[src/rtl/dmem_port.sv]
// MEM-stage data-memory port: one req/ack bus transaction per load/store,
// stalls IF..MEM until done. Optional DMEM_TIMEOUT_EN adds a BUSY timeout.
//
// Ports:
//   clk, reset                 clock, async active-high reset
//   memwritem, memtoregm       store / load request (both => store)
//   aluoutm, writedatam        byte address, store data
//   readdatam                  last completed load data
//   stallm                     freeze pipeline (combinational)
//   misalignm                  1-cycle pulse, misaligned access dropped
//   mem_req/we/addr/wdata      registered bus request (word address)
//   mem_ack, mem_rdata         bus completion and read data
//   bus_err                    1-cycle pulse on timeout abort
//
// Macro DMEM_TIMEOUT_EN: abort after TIMEOUT_CYCLES BUSY cycles without
// mem_ack. Undefined: BUSY waits forever, bus_err tied low.
module dmem_port #(
  parameter int ADDR_W         = 32,
  parameter int TIMEOUT_CYCLES = 255
) (
  input  logic              clk,
  input  logic              reset,
  input  logic              memwritem,
  input  logic              memtoregm,
  input  logic [31:0]       aluoutm,
  input  logic [31:0]       writedatam,
  output logic [31:0]       readdatam,
  output logic              stallm,
  output logic              misalignm,
  output logic              mem_req,
  output logic              mem_we,
  output logic [ADDR_W-3:0] mem_addr,
  output logic [31:0]       mem_wdata,
  input  logic              mem_ack,
  input  logic [31:0]       mem_rdata,
  output logic              bus_err
);

  typedef enum logic [1:0] {
    S_IDLE,
    S_BUSY,
    S_DONE
  } state_t;

  state_t state;

  logic acc;
  logic aligned;

  assign acc     = memwritem | memtoregm;
  assign aligned = (aluoutm[1:0] == 2'b00);

  // DONE is the single cycle in which EX/MEM is allowed to advance.
  assign stallm = acc & (state != S_DONE);

`ifdef DMEM_TIMEOUT_EN
  localparam int CW = $clog2(TIMEOUT_CYCLES + 1);

  logic [CW-1:0] cnt;
  logic          expire;

  // Counter value k means k+1 BUSY cycles have elapsed this edge.
  assign expire = (cnt == CW'(TIMEOUT_CYCLES - 1));
`else
  assign bus_err = 1'b0;
`endif

  always_ff @(posedge clk or posedge reset) begin
    if (reset) begin
      state     <= S_IDLE;
      mem_req   <= 1'b0;
      mem_we    <= 1'b0;
      mem_addr  <= '0;
      mem_wdata <= '0;
      readdatam <= '0;
      misalignm <= 1'b0;
`ifdef DMEM_TIMEOUT_EN
      bus_err   <= 1'b0;
      cnt       <= '0;
`endif
    end else begin
      misalignm <= 1'b0;
`ifdef DMEM_TIMEOUT_EN
      bus_err   <= 1'b0;
`endif
      unique case (state)
        S_IDLE: begin
          if (acc) begin
            if (aligned) begin
              mem_req   <= 1'b1;
              mem_we    <= memwritem;
              mem_addr  <= aluoutm[ADDR_W-1:2];
              mem_wdata <= writedatam;
              state     <= S_BUSY;
`ifdef DMEM_TIMEOUT_EN
              cnt       <= '0;
`endif
            end else begin
              misalignm <= 1'b1;
              state     <= S_DONE;
            end
          end
        end
        S_BUSY: begin
          // Ack wins over a timeout on the same edge.
          if (mem_ack) begin
            mem_req <= 1'b0;
            if (!mem_we)
              readdatam <= mem_rdata;
            state <= S_DONE;
          end
`ifdef DMEM_TIMEOUT_EN
          else if (expire) begin
            mem_req <= 1'b0;
            if (!mem_we)
              readdatam <= '0;
            bus_err <= 1'b1;
            state   <= S_DONE;
          end else begin
            cnt <= cnt + 1'b1;
          end
`endif
        end
        S_DONE: begin
          state <= S_IDLE;
        end
        default: begin
          state <= S_IDLE;
        end
      endcase
    end
  end

endmodule

[config.mk]
export PLATFORM = asap7
export DESIGN_NAME = dmem_port
export DESIGN_NICKNAME = d
export VERILOG_FILES = /design/src/rtl/dmem_port.sv
export SDC_FILE = /design/constraint.sdc
export NUM_CORES = 1
export LEC_CHECK = 0
export ABC_AREA = 1
export BUFFER_PORTS_ARGS = -buffer_cell BUFx2_ASAP7_75t_R
export CAP_MARGIN = 20
export CORE_MARGIN = 1
export CORE_UTILIZATION = 25
export CORNER = BC
export CTS_BUF_LIST = BUFx8_ASAP7_75t_R
export DETAILED_ROUTE_END_ITERATION = 8
export HOLD_SLACK_MARGIN = 12.0
export SYNTH_ARGS = -nofsm -noshare
export SYNTH_HDL_FRONTEND = slang
export SYNTH_SLANG_ARGS = --single-unit
[constraint.sdc]
# times in ps, capacitances in fF
create_clock -name clk -period 210 [get_ports clk]
set_clock_uncertainty 5 [all_clocks]
set_input_delay 10.5 -clock clk [delete_from_list [all_inputs] [get_ports clk]]
set_output_delay 10.5 -clock clk [all_outputs]
set_load 10 [all_outputs]
## After elaboration in Yosys (flattened, before gate mapping)

Cells that the tools add are included.

- Output and inout port bits: 99
- Input port bits: 101
- Bits in registers: 99

- Multiplexer cells: 11
- Bitwise logic cells: 3
- Equal/unequal tests: 5
- Reductions and logical operators: 7

Operator list:

| kind | count |
|---|---|
| 2-bit inequality test (second input constant) | 4 |
| 1-bit 2-to-1 mux | 6 |
| 2-bit 2-to-1 mux | 3 |
| 3-bit AND reduction | 2 |
| 2-bit zero test | 2 |
| 2-bit one-hot mux with 2 select lines | 1 |
| 4-bit AND reduction | 1 |
| 2-bit by 1-bit == test with 1-bit output (second input constant) | 1 |
| 1-bit one-hot mux with 2 select lines | 1 |
| 2-bit AND reduction | 1 |
| 2-bit nonzero test | 1 |
| 1-bit bitwise AND | 1 |
| 1-bit inverter | 1 |
| 1-bit bitwise OR | 1 |

## Depth between registers and ports, before layout

Gate-level depths: netlist of the first run.

- Depth in word-level cells: 4
- Gate-level depth with buffers: 6

## Worst setup path before layout of the first run

Ideal clock, no wire load.

- Path kind: register to register
- Start: reg state[1]
- End: reg mem_we
- Cell stages (with the launch flop): 7
- Arrival time: 153.3 ps
- Slack: 36.4 ps
- Setup time: 15.3 ps
- Period minus slack after synthesis: 173.6 ps
- Cells stage by stage: DFFASRHQNx1 -> AND2x2 -> NAND2x2 -> NOR2x2 -> BUFx6f -> BUFx6f -> OAI21x1

- Word-level cells in the longest chain between the ends: 2

RTL lines:

| what | RTL line | source |
|---|---|---|
| from (decl) | 45 | `state_t state;` |
| from (signal assigned) | 70 | `state <= S_IDLE;` |
| from (signal assigned) | 94 | `state <= S_BUSY;` |
| from (signal assigned) | 100 | `state <= S_DONE;` |
| 2-bit zero test | 86 | `unique case (state)` |
| 3-bit AND reduction (no source line) | -- |  |
| to (signal assigned) | 91 | `mem_we <= memwritem;` |
| to (decl) | 31 | `output logic mem_we,` |

Every way passes these cells.
A chain may end at the register's enable or synchronous reset.

## Final worst setup path of the first run

- Start: reg state[1]
- End: reg mem_wdata[20]

- Word-level cells in the longest chain between the ends: 2

RTL lines:

| what | RTL line | source |
|---|---|---|
| 2-bit zero test | 86 |  |
| 3-bit AND reduction (no source line) | -- |  |
| to (signal assigned) | 93 | `mem_wdata <= writedatam;` |
| to (decl) | 33 | `output logic [31:0] mem_wdata,` |

Every way passes these cells.

==> impl_metrics.ini, run 1 <==
[finish]
post_route_cells_drive_above_1_share = 0.541
diode_insertion_count_for_antenna_repair = 0
layout.cell_area.non_filler_um2 = 115
layout.nets = 1192
n_fill_cell = 1283
area_growth_pct = 78.0

[global_route]
grt_pass1_vias = 5531
first_pass_grt_wire_length_mm = 2.57
global_route.overflow_total = 0
grt_use_total = 0.0608
largest_net_degree_at_the_start_of_global_routing = 45

[cts]
clk_root_buffer_cell = BUFx8_ASAP7_75t_R
source_to_sink_clock_delay_at_the_later_pin_of_the_worst_skew_pair_ps = 41
worst_setup_hold_path_clk_slew_ps = 15
tritoncts_clock_tree = done
cts_num_sinks = 99
ctsLongestPathBuffers = 2
numCtsBuffers = 9
clock_tree.htree_level_count = 3

[timing]
maxSlewViolCount = 0
finalSetupViolCount = 1
setup-tns-final_ps = -0.681
fmaxAchievable_mhz = 4750
post-route-worst-setup-slack_ps = -0.681
final-hold-violation-count = 0
worst_slew_pin_slew_ps = 71.4
min_period_ps = 211
fin_crit_sh = 1.00
maxSlewHeadroom = 0.777
hold_slack_ps = 12.3

[detailed_routing]
m4_wirelength_um = 150
drc = 0
wl_m2_um = 607
detailroute.wirelength.m3_um = 887
routedWlPerCell_um = 1.44
postRouteWirelength_mm = 1.75
num_vias = 6153
initialDrtViolationCount = 103
drt_pre_antenna_iters = 3
antenna_violating_nets_left = 0
route.detailed.vias_per_inst = 5.07
topRoutingLayerUsed = M5

[logic_synthesis]
synth_area_leaders = DFFASRHQNx1_ASAP7_75t_R, OAI21x1_ASAP7_75t_R, NAND2x1_ASAP7_75t_R
post_synthesis_cell_area_um2 = 64.6
synth.yosys.warnings = 1
synth_largest_area_cell = DFFASRHQNx1_ASAP7_75t_R
seq_area_frac_synth = 0.581
synth_cell_types = 19
synth.top_cell.area_share = 0.581
ys_seq_elements = 99
postSynthCellCount = 435
postSynthAreaPerCell_um2 = 0.148

[setup_path]
critPathKind = reg2reg
crit_family = simple AND/OR/NAND/NOR gates
critical_path.cell_chain = AND2x4, NAND2x2, NOR2x2, BUFx10, NAND2x1, BUFx2, OAI21x1, BUFx2
worst_endpoint_data_arrival_time_ps = 243
critPathSlowestCell = DFFASRHQNx1_ASAP7_75t_R
crit_top_cell = BUFx2_ASAP7_75t_R
cp.required_ps = 242
critical_path_capture_point_type = register
cpPeakStageDelay_ps = 47
cp_max_fo = 35
cp-start-kind = register
worstPathBufferInverterCount = 3

[floorplanning]
placement_rows = 59
design.die.area_um2 = 327
die-width_um = 18.1
io_pins = 200
core_area_um2 = 255
initial_core_util = 0.253
die_h_um = 18.1

[placement]
dp_hpwl_mm = 1.14
detailed_place.area_um2 = 86.5
numPortBuffers = 198
place_congestion = 0.534

[run_status]
failing_checks = setup timing
run_status = finished, violations left

[power]
power_density_nw_per_um2 = 39500
overall_power_after_layout_mw = 4.54
irDropWorstVdd_mv = 11.9
leakagePower_nw = 58.2

[flow_run]
max-cap-violations = 0

[hold_path]
min-delay-path-class = in2reg
-- flip-flops by register name, summed over array words and instances (netlist names) --
name and flops:
mem_we 1, misalignm 1, mem_wdata 32, readdatam 32, mem_addr 30, mem_req 1
state 2
-- final cells by class --
| cell class | count | area [um2] | area share |
|---|---|---|---|
| Timing Repair Buffer | 570 | 42.5 | 0.369 |
| Sequential cell | 99 | 37.5 | 0.326 |
| Multi-Input combinational cell | 208 | 20.5 | 0.178 |
| Inverter | 103 | 4.52 | 0.0393 |
| Tie cell | 100 | 4.37 | 0.0380 |
| Tap cell | 118 | 3.44 | 0.0299 |
| Clock buffer | 10 | 1.75 | 0.0152 |
| Clock inverter | 5 | 0.437 | 0.00380 |
-- synth_stat cells --
| master | count |
|---|---|
| AND3x1_ASAP7_75t_R | 32 |
| NAND2x1_ASAP7_75t_R | 68 |
| BUFx6f_ASAP7_75t_R | 4 |
| DFFASRHQNx1_ASAP7_75t_R | 99 |
| OA211x2_ASAP7_75t_R | 1 |
| OA21x2_ASAP7_75t_R | 1 |
| NAND2x2_ASAP7_75t_R | 1 |
| AND2x2_ASAP7_75t_R | 2 |
| BUFx2_ASAP7_75t_R | 13 |
| AO21x1_ASAP7_75t_R | 32 |
| NOR2x2_ASAP7_75t_R | 1 |
| BUFx3_ASAP7_75t_R | 6 |
| AOI211x1_ASAP7_75t_R | 1 |
| NOR2x1_ASAP7_75t_R | 3 |
| NAND3x1_ASAP7_75t_R | 1 |
| INVx1_ASAP7_75t_R | 103 |
| TIELOx1_ASAP7_75t_R | 1 |
| OAI21x1_ASAP7_75t_R | 65 |
| TIEHIx1_ASAP7_75t_R | 1 |
-- per-layer routing --
metal	global-route usage	vias to the layer above
M5	0.0291	0
M4	0.0257	127
M6	0	0
M2	0.123	3174
M7	0	-
M1	-	2526
M3	0.122	326
-- per-stage QoR --
step	setup WS, ps	cells	utilization
final	-0.681	1213	0.450
after CTS	3.22	1026	0.396
after global routing	-5.77	1213	0.450
after detailed placement	26.8	839	0.339
after global placement	29.0	839	0.339
after floorplan	12.9	533	-
-- cells by family (layout without fill, tap and decap cells) --
group / after synthesis / count (layout) / synth area share
buffers and inverters: 126 / 688 / 0.102
and+or+nand+nor: 108 / 108 / 0.149
DFF: 99 / 99 / 0.581
other: 2 / 100 / 0.00135
AOI/OAI and AO/OA: 100 / 100 / 0.167
-- worst paths after layout --
path	startpoint	endpoint	slack, ps	depth (start not counted)
setup / recovery	state[1]$_DFFE_PP0P_	mem_wdata[20]$_DFFE_PP0P_	-0.7	8
hold / removal	mem_ack	state[0]$_DFFE_PP0P_	12	6
setup reg to reg	state[1]$_DFFE_PP0P_	mem_wdata[20]$_DFFE_PP0P_	-0.7	8
hold reg to reg	mem_addr[11]$_DFFE_PP0P_	mem_addr[11]$_DFFE_PP0P_	33	1
max in group asynchronous	reset	mem_wdata[17]$_DFFE_PP0P_	147	6
min in group asynchronous	reset	mem_we$_DFFE_PP0P_	20	6
-- report_power, final --
part / leakage [nW] / total (mW) / switching (mW) / internal [mW]
logic: 45.2 / 2.66 / 1.78 / 0.881
clock network: 1.85 / 0.495 / 0.264 / 0.231
registers: 11.2 / 1.39 / 0.223 / 1.16
-- placed cells by master (no fill, tap or decap) --
cell,instances
NAND3x1_ASAP7_75t_R,1
BUFx6f_ASAP7_75t_R,4
TIELOx1_ASAP7_75t_R,1
DFFASRHQNx1_ASAP7_75t_R,99
NAND2x2_ASAP7_75t_R,1
AND3x1_ASAP7_75t_R,32
INVx3_ASAP7_75t_R,1
AND2x4_ASAP7_75t_R,1
OA211x2_ASAP7_75t_R,1
BUFx24_ASAP7_75t_R,1
NAND2x1_ASAP7_75t_R,68
NOR2x1_ASAP7_75t_R,3
AO21x1_ASAP7_75t_R,32
INVx2_ASAP7_75t_R,2
AND2x2_ASAP7_75t_R,1
OAI21x1_ASAP7_75t_R,65
BUFx10_ASAP7_75t_R,1
TIEHIx1_ASAP7_75t_R,99
BUFx3_ASAP7_75t_R,9
INVx5_ASAP7_75t_R,3
BUFx2_ASAP7_75t_R,555
INVx1_ASAP7_75t_R,102
BUFx8_ASAP7_75t_R,10
AOI211x1_ASAP7_75t_R,1
NOR2x2_ASAP7_75t_R,1
OA21x2_ASAP7_75t_R,1
-- tightest hold or removal path: stages --
cell                 delay, ps
BUFx2_ASAP7_75t_R           10
BUFx2_ASAP7_75t_R           12
BUFx2_ASAP7_75t_R           12
INVx1_ASAP7_75t_R            6
NAND3x1_ASAP7_75t_R         13
NAND2x1_ASAP7_75t_R          7
-- timing repair --
| action | 4_1_cts | 5_1_grt |
|---|---|---|
| resized for setup | 0 | 2 |
| setup buffers | 0 | 2 |
| endpoints found under the hold margin | 121 | 78 |
| hold buffers | 172 | 185 |
| endpoints found under the setup margin | 0 | 39 |
No activity file was read; power rests on OpenSTA's default activity.
==> run 2: changes to the inputs <==
--- a/config.mk
+++ b/config.mk
@@ -14,6 +14,7 @@
 export CTS_BUF_LIST = BUFx8_ASAP7_75t_R
 export DETAILED_ROUTE_END_ITERATION = 8
 export HOLD_SLACK_MARGIN = 12.0
+export SKIP_LAST_GASP = 1
 export SYNTH_ARGS = -nofsm -noshare
 export SYNTH_HDL_FRONTEND = slang
 export SYNTH_SLANG_ARGS = --single-unit
==> run 2 against run 1 <==
- the flow still finishes with violations (setup timing)
- non-clock buffer count unchanged
- via count grew 0.29%
- clock power is essentially flat
- critical path depth is the same
- power is essentially flat
- register-to-register slack worse by 3 ps
- worst hold slack better by 0.093 ps
- sequential power barely moved
- die area unchanged
- critical endpoint unchanged
==> impl_metrics.ini, run 2 (synthesis gave the netlist of run 1 again) <==
[global_route]
gr-usage-m4 = 0.0257
global_route.overflow_total = 0
grt_use_m2 = 0.123
grt_pass1_vias = 5531
largest_net_degree_at_the_start_of_global_routing = 45
first_pass_grt_wire_length_mm = 2.57
busiest_layer = M2
groute.layer.m3.usage = 0.122
grt_use_total = 0.0608

[floorplanning]
design.die.area_um2 = 327
core_area_um2 = 255
placement_rows = 59
die_h_um = 18.1
initial_core_util = 0.253
die-width_um = 18.1
io_pins = 200

[finish]
layout.cells.non_filler = 1213
layout.nets = 1192
largest_registers = mem_wdata: 32 flops, readdatam: 32 flops, mem_addr: 30 flops
diode_insertion_count_for_antenna_repair = 0
n_fill_cell = 1281
layout.cells.most_common = BUFx2_ASAP7_75t_R
layout.cells.most_common_list = BUFx2_ASAP7_75t_R, INVx1_ASAP7_75t_R, DFFASRHQNx1_ASAP7_75t_R, TIEHIx1_ASAP7_75t_R, NAND2x1_ASAP7_75t_R
multi_input_area_um2 = 20.4
post_route_cells_drive_above_1_share = 0.541
seqCellArea_um2 = 37.5
area_growth_pct = 77.9

[timing]
rsz0062_at_grt = yes
min_period_ps = 214
fin_crit_sh = 1.02
maxSlewHeadroom = 0.746
maxSlewViolCount = 0
post-route-worst-setup-slack_ps = -3.78
final-hold-violation-count = 0
finalSetupViolCount = 4
fmaxAchievable_mhz = 4680
worst_slew_pin_slew_ps = 81.1

[run_status]
run_status = finished, violations left
failing_checks = setup timing

[setup_path]
critical_path.cell_chain = AND2x2, NAND2x2, NOR2x2, BUFx10, NAND2x1, BUFx2, OAI21x1, BUFx2
cp-start-kind = register
critPathKind = reg2reg
cp_max_fo = 35
cp.required_ps = 242
worst_endpoint_data_arrival_time_ps = 246
cpPeakStageDelay_ps = 44
critPathSlowestCell = DFFASRHQNx1_ASAP7_75t_R
critical_path_capture_point_type = register
crit_top_cell = BUFx2_ASAP7_75t_R

[cts]
clock_tree.htree_level_count = 3
worst_setup_hold_path_clk_slew_ps = 15
cts_num_sinks = 99
tritoncts_clock_tree = done
ctsLongestPathBuffers = 2
source_to_sink_clock_delay_at_the_later_pin_of_the_worst_skew_pair_ps = 41
numCtsBuffers = 9
clk_root_buffer_cell = BUFx8_ASAP7_75t_R

[placement]
numPortBuffers = 198
dp_hpwl_mm = 1.14
place_congestion = 0.534
post-place-cells = 839

[power]
overall_power_after_layout_mw = 4.54
power_density_nw_per_um2 = 39500
irDropWorstVdd_mv = 11.9
leakagePower_nw = 58.1

[detailed_routing]
routedWlPerCell_um = 1.44
num_vias = 6171
detailroute.wirelength.m3_um = 880
route.detailed.vias_per_inst = 5.09
postRouteWirelength_mm = 1.75
m4_wirelength_um = 162
wl_m2_um = 606
drt_pre_antenna_iters = 3
antenna_violating_nets_left = 0
drc = 0
initialDrtViolationCount = 97

[hold_path]
min-delay-path-class = in2reg

[flow_run]
max-cap-violations = 0
run 2: changes by cell type in the layout (fill, tap and decap cells not counted):
cell / previous run / this run
AND2x4_ASAP7_75t_R: 1 / 0
AND2x2_ASAP7_75t_R: 1 / 2
run 2: layout make-up:
cell class / instances / area share
Tap cell: 118 / 0.0299
Clock inverter: 5 / 0.00381
Clock buffer: 10 / 0.0152
Sequential cell: 99 / 0.327
Timing Repair Buffer: 570 / 0.370
Inverter: 103 / 0.0393
Multi-Input combinational cell: 208 / 0.178
Tie cell: 100 / 0.0381
run 2: worst paths after layout:
check,from,to,slack [ps],cells past startpoint
max,state[1]$_DFFE_PP0P_,mem_wdata[20]$_DFFE_PP0P_,-4,8
min,mem_ack,state[0]$_DFFE_PP0P_,12,6
max reg2reg,state[1]$_DFFE_PP0P_,mem_wdata[20]$_DFFE_PP0P_,-4,8
max in group asynchronous,reset,mem_wdata[17]$_DFFE_PP0P_,146,6
min in group asynchronous,reset,mem_we$_DFFE_PP0P_,20,6
min reg2reg,mem_addr[11]$_DFFE_PP0P_,mem_addr[11]$_DFFE_PP0P_,33,1
run 2: metal layers:
layer	vias up	part of all wire
M6	0	0
M5	0	0.057
M4	127	0.093
M2	3175	0.35
M7	-	0
M1	2526	-
M3	343	0.50
run 2: report_power, final:
part | internal (mW) | total, mW | switching (mW)
sequential | 1.16 | 1.39 | 0.222
clock | 0.231 | 0.496 | 0.265
combinational | 0.879 | 2.66 | 1.78
total | 2.27 | 4.54 | 2.26
run 2: repair_timing:
item,4_1_cts,5_1_grt
resized for setup,0,1
hold buffers,172,185
setup buffers,0,2
endpoints found under the hold margin,121,78
endpoints found under the setup margin,0,39
run 2: per-stage QoR:
| stage | TNS, ps | worst slack [ps] | area [um2] | utilization | hold WS, ps |
|---|---|---|---|---|---|
| global route | -28.4 | -6.62 | 115 | 0.450 | 12.3 |
| CTS | 0 | 3.22 | 101 | 0.396 | -25.3 |
| finish | -9.97 | -3.78 | 115 | 0.450 | 12.4 |
| global placement | 0 | 29.0 | 86.5 | 0.339 | 21.0 |
| detailed placement | 0 | 26.8 | 86.5 | 0.339 | 21.1 |
| floorplan | 0 | 12.9 | 68.9 | - | 7.87 |
run 2: critical path: cells and delay by family, from the launching register on:
kind / cells / cell delay [ps]
compound gates: 1 / 7
buf+inv: 3 / 62
flops: 1 / 44
simple gates: 4 / 69
